--- config.mk ---
export PLATFORM = ihp-sg13g2
export DESIGN_NAME = ram_arbiter
export DESIGN_NICKNAME = d
export VERILOG_FILES = /design/src/rtl/ram_arbiter_pkg.sv /design/src/rtl/ram_arb_pick.sv /design/src/rtl/ram_arbiter.sv
export SDC_FILE = /design/constraint.sdc
export NUM_CORES = 1
export LEC_CHECK = 0
export ABC_AREA = 1
export BUFFER_PORTS_ARGS = -buffer_cell sg13g2_buf_2
export CAP_MARGIN = 40
export CORE_AREA = 18 18 81 84
export CTS_BUF_LIST = sg13g2_buf_4
export DETAILED_ROUTE_END_ITERATION = 8
export DIE_AREA = 0 0 99 102
export PLACE_DENSITY = 0.78
export REMOVE_ABC_BUFFERS = 1
export SLEW_MARGIN = 5
export SYNTH_ARGS = -nofsm -noshare
export SYNTH_HDL_FRONTEND = slang
export SYNTH_SLANG_ARGS = --single-unit
--- constraint.sdc ---
create_clock -name clk -period 1.2 [get_ports clk]
set_input_delay 0.24 -clock clk [delete_from_list [all_inputs] [get_ports clk]]
set_output_delay 0.24 -clock clk [all_outputs]
set_load 0.02 [all_outputs]
--- src/rtl/ram_arbiter_pkg.sv ---
// Shared definitions for the two-port RAM arbiter.
// Holds the FSM state encoding and the default data/address widths so that the
// CPU top level and the RAM instance agree with the arbiter on them.
package ram_arbiter_pkg;

  localparam int unsigned DefWidth     = 16;
  localparam int unsigned DefAddrWidth = 8;

  typedef enum logic [1:0] {
    StArb   = 2'd0,
    StLock0 = 2'd1,
    StLock1 = 2'd2
  } arb_state_e;

endpackage

--- src/rtl/ram_arb_pick.sv ---
// Combinational tie-break for the RAM arbiter.
// Ports:
//   req_i       - request bits, [0] = port 0, [1] = port 1
//   prefer_p1_i - on a tie, grant port 1 instead of port 0
//   gnt_o       - one-hot (or zero) grant
module ram_arb_pick (
  input  logic [1:0] req_i,
  input  logic       prefer_p1_i,
  output logic [1:0] gnt_o
);

  always_comb begin
    gnt_o = req_i;
    if (req_i == 2'b11) begin
      gnt_o = prefer_p1_i ? 2'b10 : 2'b01;
    end
  end

endmodule

--- src/rtl/ram_arbiter.sv ---
// Two-port arbiter sharing one single-port synchronous RAM (one-cycle read latency).
// Ports:
//   clk, rst_n                  - clock, asynchronous active-low reset
//   pN_req/we/addr/wdata/lock   - requester N access; lock keeps the grant afterwards
//   pN_gnt                      - combinational grant; access completes at the edge
//   pN_rvalid                   - registered; rdata holds port N's read data this cycle
//   rdata                       - ram_dout passed straight through
//   ram_addr/ram_din/ram_we     - RAM command from the granted port
//   ram_dout                    - RAM read data
// Build option: define RAM_ARB_ROUND_ROBIN_EN for round-robin tie-breaking; otherwise
// port 0 always wins ties and there is no pointer register.
module ram_arbiter
  import ram_arbiter_pkg::*;
#(
  parameter int unsigned WIDTH      = DefWidth,
  parameter int unsigned ADDR_WIDTH = DefAddrWidth
) (
  input  logic                  clk,
  input  logic                  rst_n,
  input  logic                  p0_req,
  input  logic                  p0_we,
  input  logic [ADDR_WIDTH-1:0] p0_addr,
  input  logic [WIDTH-1:0]      p0_wdata,
  input  logic                  p0_lock,
  input  logic                  p1_req,
  input  logic                  p1_we,
  input  logic [ADDR_WIDTH-1:0] p1_addr,
  input  logic [WIDTH-1:0]      p1_wdata,
  input  logic                  p1_lock,
  output logic                  p0_gnt,
  output logic                  p1_gnt,
  output logic                  p0_rvalid,
  output logic                  p1_rvalid,
  output logic [WIDTH-1:0]      rdata,
  output logic [ADDR_WIDTH-1:0] ram_addr,
  output logic [WIDTH-1:0]      ram_din,
  output logic                  ram_we,
  input  logic [WIDTH-1:0]      ram_dout
);

  arb_state_e state_q, state_d;
  logic [1:0] req;
  logic [1:0] we_vec;
  logic [1:0] arb_gnt;
  logic [1:0] gnt_raw;
  logic [1:0] gnt;
  logic       use_arb;
  logic       prefer_p1;
  logic [1:0] rvalid_q, rvalid_d;

  assign req    = {p1_req, p0_req};
  assign we_vec = {p1_we, p0_we};

  ram_arb_pick u_pick (
    .req_i       (req),
    .prefer_p1_i (prefer_p1),
    .gnt_o       (arb_gnt)
  );

  // Next state and grant. A locked owner that drops req hands the cycle back to
  // normal arbitration, so the other port is not stalled for a bubble.
  always_comb begin
    state_d = state_q;
    gnt_raw = 2'b00;
    use_arb = 1'b0;
    unique case (state_q)
      StLock0: begin
        if (p0_req) begin
          gnt_raw = 2'b01;
          if (!p0_lock) state_d = StArb;
        end else begin
          use_arb = 1'b1;
        end
      end
      StLock1: begin
        if (p1_req) begin
          gnt_raw = 2'b10;
          if (!p1_lock) state_d = StArb;
        end else begin
          use_arb = 1'b1;
        end
      end
      default: use_arb = 1'b1;
    endcase
    if (use_arb) begin
      gnt_raw = arb_gnt;
      state_d = StArb;
      if (arb_gnt[0] && p0_lock) begin
        state_d = StLock0;
      end else if (arb_gnt[1] && p1_lock) begin
        state_d = StLock1;
      end
    end
  end

  // No grant (and hence no write) may escape while reset is held.
  assign gnt = rst_n ? gnt_raw : 2'b00;

  always_ff @(posedge clk or negedge rst_n) begin
    if (!rst_n) begin
      state_q <= StArb;
    end else begin
      state_q <= state_d;
    end
  end

`ifdef RAM_ARB_ROUND_ROBIN_EN
  logic prefer_p1_q, prefer_p1_d;

  // Every accepted access (including locked ones) makes the other port preferred.
  always_comb begin
    prefer_p1_d = prefer_p1_q;
    if (|gnt) prefer_p1_d = gnt[0];
  end

  always_ff @(posedge clk or negedge rst_n) begin
    if (!rst_n) begin
      prefer_p1_q <= 1'b0;
    end else begin
      prefer_p1_q <= prefer_p1_d;
    end
  end

  assign prefer_p1 = prefer_p1_q;
`else
  assign prefer_p1 = 1'b0;
`endif

  // Read owner bits line up with the RAM's one-cycle read latency.
  assign rvalid_d = gnt & req & ~we_vec;

  always_ff @(posedge clk or negedge rst_n) begin
    if (!rst_n) begin
      rvalid_q <= 2'b00;
    end else begin
      rvalid_q <= rvalid_d;
    end
  end

  assign p0_gnt    = gnt[0];
  assign p1_gnt    = gnt[1];
  assign p0_rvalid = rvalid_q[0];
  assign p1_rvalid = rvalid_q[1];
  assign rdata     = ram_dout;

  // Port 0 drives the RAM bus whenever port 1 is not granted.
  assign ram_addr = gnt[1] ? p1_addr  : p0_addr;
  assign ram_din  = gnt[1] ? p1_wdata : p0_wdata;
  assign ram_we   = (gnt[0] & p0_we) | (gnt[1] & p1_we);

endmodule
Yosys cells after proc, flatten, opt, wreduce, memory -nomap -nowiden
Cells that the tools add are included.

word-level totals
  input bits = 72
  flip-flop bits (word level) = 4
  output and inout bits = 45

cells by class
  bitwise logic cells = 6
  equal/unequal tests = 7
  reductions and logical operators = 4
  multiplexer cells = 19

operators with widths
  cell                  number
  $mux W2               11
  $mux W16              1
  $ne A3 B3 Y1 const B  4
  $mux W8               1
  $pmux W2 S2           2
  $reduce_and A5 Y1     1
  $and A2 B2 Y2         2
  $eq A2 B2 Y1 const B  2
  $mux W1               3
  $reduce_bool A3 Y1    1
  $and A1 B1 Y1         2
  $eq A2 B1 Y1 const B  1
  $logic_and A1 B1 Y1   2
  $not A2 Y2            1
  $pmux W1 S2           1
  $or A1 B1 Y1          1

Logic depth before layout (Yosys ltp)
Gate-level depths: netlist of run 1.

  depth in word-level cells = 6
  mapped depth = 7
  depth with buffers taken out = 6

Hierarchy
A second synthesis of run 1 with hierarchy kept.

second synthesis, totals
  cells, all modules = 158
  area, all modules = 1444.3 um2

by module, submodules not included
  module        sequential area each (um2)  area an instance (um2)  times used  cells each
  ram_arbiter   196.0                       1389.8                  1           153
  ram_arb_pick  0.0                         54.4                    1           5

Worst setup path before layout of run 1
No wires, ideal clock.

  path kind = in2out
  start point = input port p1_req
  end point = output port ram_addr[0]
  path buffers = 1
  slack = 97 ps
  data arrival time = 863 ps
  stages on the path = 6
  path through = nand3_1 > nand2_2 > nand2_2 > buf_4 > nand2_1 > nand2_1

between the ends
  cells in the longest elaborated chain, start to end = 5
  elaborated cells between the ends (all ways) = 9

ends and longest elaborated chain
  what                                       RTL line            source
  from (decl)                                ram_arbiter.sv:25   input logic p1_req,
  $mux W2, or another cell as far along      ram_arbiter.sv:76   if (p1_req) begin
  $pmux W2 S2, or another cell as far along  ram_arbiter.sv:66   unique case (state_q)
  $mux W2 *                                  ram_arbiter.sv:85   if (use_arb) begin
  $mux W2 *                                  ram_arbiter.sv:97   assign gnt = rst_n ? gnt_raw : 2'b00;
  $mux W8 *                                  ram_arbiter.sv:147  assign ram_addr = gnt[1] ? p1_addr : p0_addr;
  to (decl)                                  ram_arbiter.sv:35   output logic [ADDR_WIDTH-1:0] ram_addr,

Every way passes the cells marked *; elsewhere a longest branch is shown, timed or not.

Worst setup path in the final report of run 1
  start point = register state_q[0]
  end point = output port ram_addr[6]

between the ends
  cells in the longest elaborated chain, start to end = 5
  elaborated cells between the ends (all ways) = 7

ends and longest elaborated chain
  what                                          RTL line            source
  from (decl)                                   ram_arbiter.sv:41   arb_state_e state_q, state_d;
  from (signal assigned)                        ram_arbiter.sv:101  state_q <= StArb;
  from (signal assigned)                        ram_arbiter.sv:103  state_q <= state_d;
  $eq A2 B2 Y1 or $eq A2 B1 Y1 (tied branches)  ram_arbiter.sv:66
  $pmux W2 S2 or $pmux W1 S2 (tied branches)    ram_arbiter.sv:66
  $mux W2 *                                     ram_arbiter.sv:85
  $mux W2 *                                     ram_arbiter.sv:97
  $mux W8 *                                     ram_arbiter.sv:147

Marks and branches as above.

==> results.env, run 1 <==
CTS.PATH.MAX_BUFFERS=2
CTS_HOLD_BUF=0
SYNTH.MOST_COMMON_CELL='nand2_1'
RELSLEWSLACK_PCT=94.1
CRITPATHREQUIREDTIME_PS=960
DR_TOTAL_VIAS=1049
POWER.SWITCHING_FRACTION_PCT=29.8
GLOBALROUTEMETAL4UTIL_PCT=0
DRT-PASS1-ITER-COUNT=4
GLOBAL_ROUTE_WIRE_LENGTH_BEFORE_REPAIR_UM=7250
MIN_DELAY_PATH_DEPTH=2
FMAXACHIEVABLE_GHz=0.807
POWER.TOTAL_mW=0.644
VIAS_IN_THE_FIRST_GLOBAL_ROUTE=1078
YS_SEQ_AREA_SHARE_PCT=16.7
ROUTABILITYCONGESTION=0.588
FINAL-HOLD-VIOLATION-COUNT=0
CLOCK_TREE_FROM_TRITONCTS='built'
TRITONCTS_NUM_SINKS=4
SYN_AVG_CELL_AREA_UM2=9.26
FIN_CRIT_PERIOD_PS=1240
POWER.SEQUENTIAL.FRACTION_PCT=29.6
MIN-DELAY-PATH-CLASS='in2reg'
WORST_IR_DROP_VDD_V=0.00447
POWER.SHARE.COMBINATIONAL_PCT=51.1
INITIALDRTVIOLATIONCOUNT=31
WORST_SETUP_HOLD_PATH_CLK_SLEW_PS=30
PORT_BUFFERS=84
SYNTH_TO_LAYOUT_AREA_GROWTH_PCT=98.8
ROW_COUNT=17
YOSYS_REGISTER_BITS=4
PLACE_HPWL_UM=4180
YOSYS-TOP-CELLS-COUNT='nand2_1, nand3_1, buf_1, dfrbpq_1, inv_1'
CRITICAL_PATH_ARRIVAL_PS=1000
MAPPEDNETLISTAREA_MM2=0.00118
DESIGN.CORE.AREA_MM2=0.00401
VIA_DENSITY_PER_INSTANCE=4.83
HTREE_LEVELS=1
WIRELENGTH_UM=5160
TOTAL_LEAKAGE_POWER_nW=121
SYNTH.LIB_CELLS_USED.DISTINCT=13
POWER_REPORT.INTERNAL_TOTAL_mW=0.452
PINS_OVER_THEIR_FANOUT_LIMIT=0
CP-END-KIND='output port'
YOSYS_WARNINGS=1
DESIGN.FINAL.NETS=291
SYNTHTOPCELLSBYAREA='nand2_1, nand3_1, dfrbpq_1, buf_1, buf_4'
NETLIST.AREA_LEADER.SHARE_PCT=35.2
AVERAGE_WIRE_PER_STANDARD_CELL_UM=23.8
TIMING.SETUP.TNS_PS=-536
DOMINANTREGCELLSYNTH='dfrbpq_1'
LARGEST_NET_DEGREE_AT_THE_START_OF_GLOBAL_ROUTING=9
POWER.DENSITY_CELL_AREA_mW_PER_MM2=276
NETLIST_INSTANCES=127
WORST_TRAN_PIN_VALUE_PS=147
POST_LAYOUT_UTILIZATION_OF_THE_CORE_PCT=58.3
DIODES=0
POST-ROUTE-WORST-SETUP-SLACK_PS=-39.3
SYNTH_TOP_AREA_CELL='nand2_1'
SETUP.WORST_PATH.CLASS='reg2out'
FILLERS=264
GRT_UTIL_METAL2_PCT=15.6
CRITPATHLAUNCHTYPE='flop'
POST_ROUTE_CELLS_DRIVE_ABOVE_1_SHARE_PCT=62.2
FP.DIEW_UM=99
GRT.METAL3_USAGE_PCT=11.4
GR-USAGE-ALL-LAYERS_PCT=6.65
STATUS='finished with violations'
CTS-BUFFERS-INSERTED=3
CLKLATENCYLATEPIN_PS=150
CRITPATHMAXFANOUT=7
FIN_HOLD_WS_PS=209
ANTENNA_FOUND_INITIAL=0
GRT_SETUP_UNREPAIRED='yes'
CLOCKROOTBUFFER='buf_4'
DIE_HEIGHT_UM=102
RR_WORST_DEPTH=9
DRC=0
GLOBALROUTE.TOTALOVERFLOW=0
POWER.SWITCHING_mW=0.192
ANTENNA_LEFT=0
VIOLATED_CHECKS='negative setup slack'
INITIAL_UTILIZATION_PCT=29.3
IOS=117
MULTI_INPUT_AREA_UM2=876
PERIOD_SHARE_PCT=103
FINAL-SEQ-AREA_UM2=200
WORST_CLOCK_SKEW_PS=0.295
MAX_CAPACITANCE_VIOLATION_COUNT=0
DESIGN.DIE.AREA_MM2=0.0101
GLOBALROUTE.BUSIESTLAYER='Metal2'
FINALSETUPVIOLATIONS=22
RELATIVE_CONTRIBUTION_OF_THE_CLOCK_NETWORK_TO_TOTAL_POWER_PCT=19.3
INSERTED_TAP_CELL_COUNT=0
FINAL-MAX-SLEW-VIOLATION-COUNT=0
## cells in the final DEF (no fill, tap or decap), drive strengths merged
cell    count
a21oi       1
inv         4
nor3        1
nand2      59
dfrbpq      4
nor2        2
buf       113
nand3      31
nand4       2
## area by class of cell
cell class / instances / area share, %
flip-flops and latches: 4 / 8.54
multi-input cells: 96 / 37.5
inverters: 4 / 1.09
clock buffers: 3 / 1.86
repair buffers: 110 / 51.0
## per-stage QoR
step | std cells | setup slack (ps) | instance area, µm²
2_1_floorplan | 104 | -107 | 991
3_3_place_gp | 206 | 52.3 | 1930
3_5_place_dp | 206 | 1.15 | 1930
4_1_cts | 218 | -3.85 | 2280
5_1_grt | 217 | -93.7 | 2340
6_report | 217 | -39.3 | 2340
## kinds of logic after synthesis
logic type	Yosys count	share of synthesized area, %
AO/OA/AOI/OAI	1	0.772
buffers and inverters	27	17.7
flip-flops	4	16.7
AND/OR/NAND/NOR	95	64.8
## power by group through the flow
| stage | logic [mW] | registers [mW] | clock network, mW |
|---|---|---|---|
| 2_1_floorplan | 0.100 | 0.193 | 0 |
| 3_3_place_gp | 0.254 | 0.192 | 0 |
| 3_5_place_dp | 0.256 | 0.192 | 0 |
| 4_1_cts | 0.313 | 0.191 | 0.127 |
| 5_1_grt | 0.353 | 0.191 | 0.137 |
| 6_report | 0.329 | 0.191 | 0.124 |
## per-layer routing
layer / vias up / wire, µm
Metal5: - / 0
Metal4: 0 / 78
Metal3: 14 / 2370
Metal2: 456 / 2710
Metal1: 579 / -
## registers in the layout, indices dropped and copies added, names as in the netlist
register	flops
state_q	2
rvalid_q	2
## critical path: stages, from the launching register on
cell,delay [ps]
dfrbpq_2,180
inv_2,30
nand3_1,120
nand2_2,80
nand2_2,70
buf_8,100
buf_8,80
nand2_2,40
nand2_2,50
buf_2,100
## repair_timing
item,in CTS,in global routing
endpoints found under the setup margin,24,26
setup buffers,10,0
pin swaps,1,2
gates resized for setup,41,10
hold endpoints to repair,0,0
## worst paths after layout
kind	start	end	slack, ps
max	state_q[0]	ram_addr[6]	-40
min	p1_we	rvalid_q[1]	210
max reg2reg	state_q[0]	state_q[1]	350
min reg2reg	state_q[1]	state_q[1]	340
max in group asynchronous	rst_n	rvalid_q[1]	620
min in group asynchronous	rst_n	state_q[1]	470
Power figures use the tool's default switching activity.
==> inputs of run 2 (changes only) <==
Settings changed: CELL_PAD_IN_SITES_DETAIL_PLACEMENT set to 1, CELL_PAD_IN_SITES_GLOBAL_PLACEMENT set to 1, CORE_AREA 18 18 81 84 to unset, CORE_UTILIZATION set to 18, DIE_AREA 0 0 99 102 to unset, PLACE_DENSITY 0.78 to unset, PLACE_DENSITY_LB_ADDON set to 0.1, SLEW_MARGIN 5 to 0.
==> run 2 against run 1 <==
Effect of this change:
- the run still ends with negative setup slack unresolved
- critical path depth decreased by 1
- non-clock buffer count shrank 7
- clock-buffer cell count did not move
- via count decreased by 3.9%
- total power up 6.3%
- cell area is 5.0% higher
- first-iteration DRC count shrank 19%
- setup slack gained 18 ps
- sequential share of layout area is 0.41 points lower
- combinational power grew 12%
- critical endpoint is now ram_din[5]
==> results.env, run 2 (synthesized netlist as in run 1, its figures left out) <==
POST-ROUTE-WORST-SETUP-SLACK_PS=-21.6  # +17.7 ps
VIAS_IN_THE_FIRST_GLOBAL_ROUTE=1185  # +9.9%
PORT_BUFFERS=84  # unchanged
HTREE_LEVELS=1  # unchanged
SYNTH_TO_LAYOUT_AREA_GROWTH_PCT=109
IOS=117  # unchanged
CTS-BUFFERS-INSERTED=3  # unchanged
TOTAL_LEAKAGE_POWER_nW=247  # +110%
DRC=0  # unchanged
WORST_SETUP_HOLD_PATH_CLK_SLEW_PS=30  # about the same
ANTENNA_FOUND_INITIAL=0  # unchanged
GLOBAL_ROUTE_WIRE_LENGTH_BEFORE_REPAIR_UM=8160  # +13%
DETAILED_PLACE.AREA_MM2=0.00187  # -2.9%
WORST-PATH-STAGES=8  # -1
FINAL-MAX-SLEW-VIOLATION-COUNT=0  # unchanged
AVERAGE_WIRE_PER_STANDARD_CELL_UM=26.3  # +11%
POWER.TOTAL_mW=0.685  # +6.3%
POWER.DENSITY_CELL_AREA_mW_PER_MM2=279  # +1.2%
FIN_CRIT_PERIOD_PS=1220  # -17.7 ps
INITIAL_UTILIZATION_PCT=18.5  # -11 points
INITIALDRTVIOLATIONCOUNT=25  # -19%
RR_WORST_DEPTH=6  # -3
WORST_IR_DROP_VDD_V=0.00265  # -41%
CLKLATENCYLATEPIN_PS=150  # about the same
VIOLATED_CHECKS='negative setup slack'
DESIGN.DIE.AREA_MM2=0.0134  # +33%
CRIT_PATH_TOP_DELAY_CELL='dfrbpq_2'
DR_TOTAL_VIAS=1008  # -3.9%
FINAL-HOLD-VIOLATION-COUNT=0  # unchanged
MAXUSEDROUTINGLAYER='Metal4'
POST_ROUTE_CELLS_DRIVE_ABOVE_1_SHARE_PCT=69.5  # +7.3 points
CRITICAL_PATH_ARRIVAL_PS=980  # -20 ps
WORST_CLOCK_SKEW_PS=1.70  # +1.40 ps
WORSTPATHCELLLIST='inv_2, nand3_1, nand2_2, nand2_2, buf_8, nand2_2, nand2_1, buf_2'
CRITPATHMAXFANOUT=8  # +1
GLOBALROUTE.TOTALOVERFLOW=0  # unchanged
STATUS='finished with violations'
WIRELENGTH_METAL2_UM=2980  # +10%
NON_FILLER_CELL_AREA_FINAL_MM2=0.00245  # +5.0%
ANTENNA_LEFT=0  # unchanged
INSERTED_TAP_CELL_COUNT=0  # unchanged
CP-END-KIND='output port'
ROUTABILITYCONGESTION=0.560  # -4.7%
MAX_CAPACITANCE_VIOLATION_COUNT=0  # unchanged
FP.DIEW_UM=116  # +17%
TRITONCTS_NUM_SINKS=4  # unchanged
LAYOUT_TOP_REGISTERS='rvalid_q x2, state_q x2'
DIE_HEIGHT_UM=116  # +14%
WORST_PATH_MOST_REPEATED_CELL='nand2_2'
PERIOD_SHARE_PCT=102  # -1.5 points
MOSTFREQUENTLAYOUTCELL='buf_2'
CTS.PATH.MAX_BUFFERS=2  # unchanged
LARGEST_NET_DEGREE_AT_THE_START_OF_GLOBAL_ROUTING=9  # unchanged
MIN_DELAY_PATH_DEPTH=2  # unchanged
FINALSETUPVIOLATIONS=23  # +4.5%
SETUP.WORST_PATH.CLASS='reg2out'
CRITPATHREQUIREDTIME_PS=960  # about the same
CRITPATHLAUNCHTYPE='flop'
WL_METAL3_UM=2520  # +6.5%
METAL4_WIRELENGTH_UM=15  # -81%
PLACE_HPWL_UM=4690  # +12%
WORST_TRAN_PIN_VALUE_PS=154  # +6.98 ps
VIA_DENSITY_PER_INSTANCE=4.80  # -0.71%
WIRELENGTH_UM=5520  # +7.0%
DIODES=0  # unchanged
FMAXACHIEVABLE_GHz=0.819  # +1.4%
CPLARGESTDELAYFAMILY='simple AND/OR/NAND/NOR gates'
LAYOUT_COMMON_CELLS='buf_2, nand2_2, nand3_1, buf_8, nand2_1'
ROW_COUNT=21  # +4
CLOCK_TREE_FROM_TRITONCTS='built'
GR-USAGE-ALL-LAYERS_PCT=5.37  # -1.3 points
CRITPATHMAXSTAGEDELAY_PS=190  # about the same
CTS_HOLD_BUF=0  # unchanged
DPL_WORST_SLACK_PS=26.9  # +25.8 ps
DESIGN.CORE.AREA_MM2=0.00636  # +59%
DESIGN.FINAL.NETS=284  # -2.4%
MIN-DELAY-PATH-CLASS='in2reg'
CP.BUFFERS_INVERTERS=3  # -1
PINS_OVER_THEIR_FANOUT_LIMIT=0  # unchanged
RELSLEWSLACK_PCT=93.9  # -0.28 points
GRT_SETUP_UNREPAIRED='yes'
DRT-PASS1-ITER-COUNT=4  # unchanged
CLOCKROOTBUFFER='buf_4'
[run 2: cell types whose count changed in the layout (fill, tap and decap cells not counted)]
cell / previous run / this run
buf_8: 15 / 23
inv_4: 0 / 1
buf_1: 13 / 11
inv_2: 2 / 1
nand2_2: 31 / 47
buf_2: 82 / 69
nand2_1: 28 / 12
[run 2: stage by stage]
step | cells | hold WS, ps | utilization (%) | setup TNS (ps)
2_1_floorplan | 104 | 296 | - | -2640
3_3_place_gp | 204 | 336 | 29.4 | 0
3_5_place_dp | 204 | 343 | 29.4 | 0
4_1_cts | 210 | 213 | 34.8 | -510
5_1_grt | 210 | 215 | 38.6 | -2120
6_report | 210 | 214 | 38.6 | -209
[run 2: repair_timing]
item                       CTS  global route
gates resized for setup     55            25
setup endpoints to repair   25            26
pin swaps                    1             0
setup buffers                3             0
[run 2: worst paths after layout]
check,from,to,slack [ps]
worst min register to register,state_q[1],state_q[1],330
min in group asynchronous,rst_n,state_q[1],660
max in group asynchronous,rst_n,rvalid_q[0],520
worst min-delay path,p1_we,rvalid_q[1],210
worst max-delay path,state_q[0],ram_din[5],-20
worst max register to register,state_q[0],rvalid_q[1],370
[run 2: report_power, final]
| part | internal (mW) | switching, mW | total (mW) |
|---|---|---|---|
| sequential | 0.189 | 0.00239 | 0.191 |
| clock | 0.0906 | 0.0336 | 0.124 |
| combinational | 0.203 | 0.167 | 0.370 |
[run 2: per-layer routing]
| layer | vias up | global-route usage (%) |
|---|---|---|
| Metal5 | - | 0 |
| Metal3 | 4 | 9.16 |
| Metal1 | 563 | - |
| Metal4 | 0 | 0 |
| Metal2 | 441 | 12.8 |
[run 2: area by class of cell]
type | count | area, µm²
multi-input cells | 96 | 934
inverters | 4 | 29.0
flip-flops and latches | 4 | 200
fillers | 503 | 3910
clock buffers | 3 | 43.5
repair buffers | 103 | 1250
==> inputs of run 3 (changes only) <==
--- a/config.mk
+++ b/config.mk
@@ -7,11 +7,12 @@
 export LEC_CHECK = 0
 export ABC_AREA = 1
-export BUFFER_PORTS_ARGS = -buffer_cell sg13g2_buf_2
 export CAP_MARGIN = 40
 export CELL_PAD_IN_SITES_DETAIL_PLACEMENT = 1
 export CELL_PAD_IN_SITES_GLOBAL_PLACEMENT = 1
-export CORE_UTILIZATION = 18
+export CORE_AREA = 18 18 81 84
 export CTS_BUF_LIST = sg13g2_buf_4
 export DETAILED_ROUTE_END_ITERATION = 8
+export DIE_AREA = 0 0 99 102
+export DONT_BUFFER_PORTS = 1
 export PLACE_DENSITY_LB_ADDON = 0.1
 export REMOVE_ABC_BUFFERS = 1
==> constraint.sdc (replaced) <==
create_clock -name clk -period 1.2 [get_ports clk]
set_input_delay 0.06 -clock clk [delete_from_list [all_inputs] [get_ports clk]]
set_output_delay 0.06 -clock clk [all_outputs]
set_load 0.02 [all_outputs]
==> run 3 against run 2 <==
Effect of this change:
- critical path depth down 1
- largest power group is now sequential cells
- the run ends with negative hold slack unresolved
- highest routed layer unchanged
- total power down 32%
- sequential cell count unchanged
- wire length down 23%
- clock skew about the same
- cell area down 52%
- global-route usage up 0.15 points
- utilization down 9.1 points
==> results.env, run 3 (synthesized netlist as in run 1, its figures left out) <==
STATUS='finished with violations'
VIOLATED_CHECKS='negative hold slack'
FILLERS=339  # -33%
VIA_DENSITY_PER_INSTANCE=6.09  # +27%
ANTENNA_FOUND_INITIAL=0  # unchanged
DIODES=0  # unchanged
PINS_OVER_THEIR_FANOUT_LIMIT=0  # unchanged
METAL4_WIRELENGTH_UM=80  # +430%
NON_FILLER_CELL_AREA_FINAL_MM2=0.00118  # -52%
FINAL-SEQ-AREA_UM2=196  # -1.8%
TRITONCTS_NUM_SINKS=4  # unchanged
CTS.PATH.MAX_BUFFERS=2  # unchanged
DESIGN.CORE.AREA_MM2=0.00401  # -37%
WIRELENGTH_METAL2_UM=2310  # -23%
DESIGN.DIE.AREA_MM2=0.0101  # -25%
ROW_COUNT=17  # -19%
INITIALDRTVIOLATIONCOUNT=69  # +180%
DESIGN.FINAL.NETS=193  # -32%
SYNTH_TO_LAYOUT_AREA_GROWTH_PCT=0.463
DPL_WORST_SLACK_PS=199  # +172 ps
SETUP.WORST_PATH.CLASS='reg2out'
FMAXACHIEVABLE_GHz=0.897  # +9.6%
MAXUSEDROUTINGLAYER='Metal4'
DR_TOTAL_VIAS=725  # -28%
RELSLEWSLACK_PCT=91.8  # -2.1 points
CTS-BUFFERS-INSERTED=3  # unchanged
INSERTED_TAP_CELL_COUNT=0  # unchanged
LAYOUT_TOP_REGISTERS='rvalid_q x2, state_q x2'
FINAL-MAX-SLEW-VIOLATION-COUNT=0  # unchanged
GR-USAGE-ALL-LAYERS_PCT=5.52  # +0.15 points
CLOCKROOTBUFFER='buf_4'
WORST_TRAN_PIN_VALUE_PS=206  # +51.5 ps
CRITPATHLAUNCHTYPE='flop'
POST-ROUTE-WORST-SETUP-SLACK_PS=85.2  # +107 ps
IOS=117  # unchanged
WORST_CLOCK_SKEW_PS=1.47  # -0.227 ps
VIAS_IN_THE_FIRST_GLOBAL_ROUTE=774  # -35%
MAX_CAPACITANCE_VIOLATION_COUNT=0  # unchanged
PLACE_HPWL_UM=3620  # -23%
RRSETUPSLACK_PS=410  # +40 ps
HTREE_LEVELS=1  # unchanged
POST_LAYOUT_UTILIZATION_OF_THE_CORE_PCT=29.5  # -9.1 points
WORST_SETUP_HOLD_PATH_CLK_SLEW_PS=30  # about the same
PORT_BUFFERS=0  # -100%
CRITICAL_PATH_ARRIVAL_PS=1050  # +70 ps
GLOBAL_ROUTE_WIRE_LENGTH_BEFORE_REPAIR_UM=5830  # -29%
FINAL-HOLD-VIOLATION-COUNT=1  # +1
DIE_HEIGHT_UM=102  # -12%
PERIOD_SHARE_PCT=92.9  # -8.9 points
TIMING.SETUP.TNS_PS=0  # +209 ps
LAYOUT_COMMON_CELLS='nand2_1, nand3_1, buf_4, buf_1'
FIN_CRIT_PERIOD_PS=1110  # -107 ps
WORST_IR_DROP_VDD_V=0.00633  # +140%
CP-END-KIND='output port'
FP.DIEW_UM=99  # -15%
CLOCK_TREE_FROM_TRITONCTS='built'
ANTENNA_LEFT=0  # unchanged
FINALSETUPVIOLATIONS=0  # -100%
MOSTFREQUENTLAYOUTCELL='nand2_1'
POST_ROUTE_CELLS_DRIVE_ABOVE_1_SHARE_PCT=10.9  # -59 points
CRITPATHMAXFANOUT=8  # unchanged
FIN_HOLD_WS_PS=-0.154  # -214 ps
WL_METAL3_UM=1850  # -27%
DRT-PASS1-ITER-COUNT=4  # unchanged
LARGEST_NET_DEGREE_AT_THE_START_OF_GLOBAL_ROUTING=33  # +24
GLOBALROUTE.TOTALOVERFLOW=0  # unchanged
MULTI_INPUT_AREA_UM2=778  # -17%
MIN-DELAY-PATH-CLASS='in2async'
POWER.DENSITY_CELL_AREA_mW_PER_MM2=394  # +41%
ROUTABILITYCONGESTION=0.560  # -0.14%
AVERAGE_WIRE_PER_STANDARD_CELL_UM=35.6  # +35%
DRC=0  # unchanged
INITIAL_UTILIZATION_PCT=29.3  # +11 points
DETAILED_PLACE.AREA_MM2=0.00107  # -43%
CRITPATHREQUIREDTIME_PS=1140  # +180 ps
TOTAL_LEAKAGE_POWER_nW=166  # -33%
CLKLATENCYLATEPIN_PS=160  # about the same
WIRELENGTH_UM=4240  # -23%
RR_WORST_DEPTH=6  # unchanged
-- run 3: cell types whose count changed in the layout (fill, tap and decap cells not counted), sizes merged --
cell and delta:
buf -93, dlygate4sd3 +2
-- run 3: timing repair --
item	4_1_cts	5_1_grt
hold endpoints to repair	2	0
resized for setup	0	5
endpoints found under the setup margin	0	18
setup buffers	0	2
hold buffers	2	0
-- run 3: final cells by class --
class	instances	area share, %
clock buffers	3	3.69
inverters	4	2.00
multi-input cells	96	65.9
flip-flops and latches	4	16.6
repair buffers	12	11.8
-- run 3: stage by stage --
step	total power, mW	instances
6_report	0.465	119
5_1_grt	0.491	119
4_1_cts	0.466	117
3_5_place_dp	0.327	112
3_3_place_gp	0.325	112
2_1_floorplan	0.293	104
-- run 3: power by group --
group	switching [mW]	internal, mW
clock network	0.0422	0.0908
logic	0.0981	0.0417
registers	0.00454	0.187
total	0.145	0.320
-- run 3: per-layer routing --
metal	GRT usage, %	vias up
Metal1	-	383
Metal2	13.7	332
Metal3	8.81	10
Metal4	0	0
Metal5	0	-
-- run 3: critical path: stages, from the launching register on --
cell,delay (ps)
dfrbpq_1,210
inv_2,50
nand3_1,110
nand2_2,80
buf_4,140
buf_4,120
nand3_1,80
nand2_1,120
-- run 3: path summary, 6_finish.rpt --
path	from	endpoint
setup / recovery	state_q[0]	ram_addr[4]
hold / removal	rst_n	state_q[1]
setup reg to reg	state_q[0]	rvalid_q[1]
hold reg to reg	state_q[1]	state_q[1]
max in group asynchronous	rst_n	rvalid_q[0]
min in group clk	p1_lock	state_q[1]
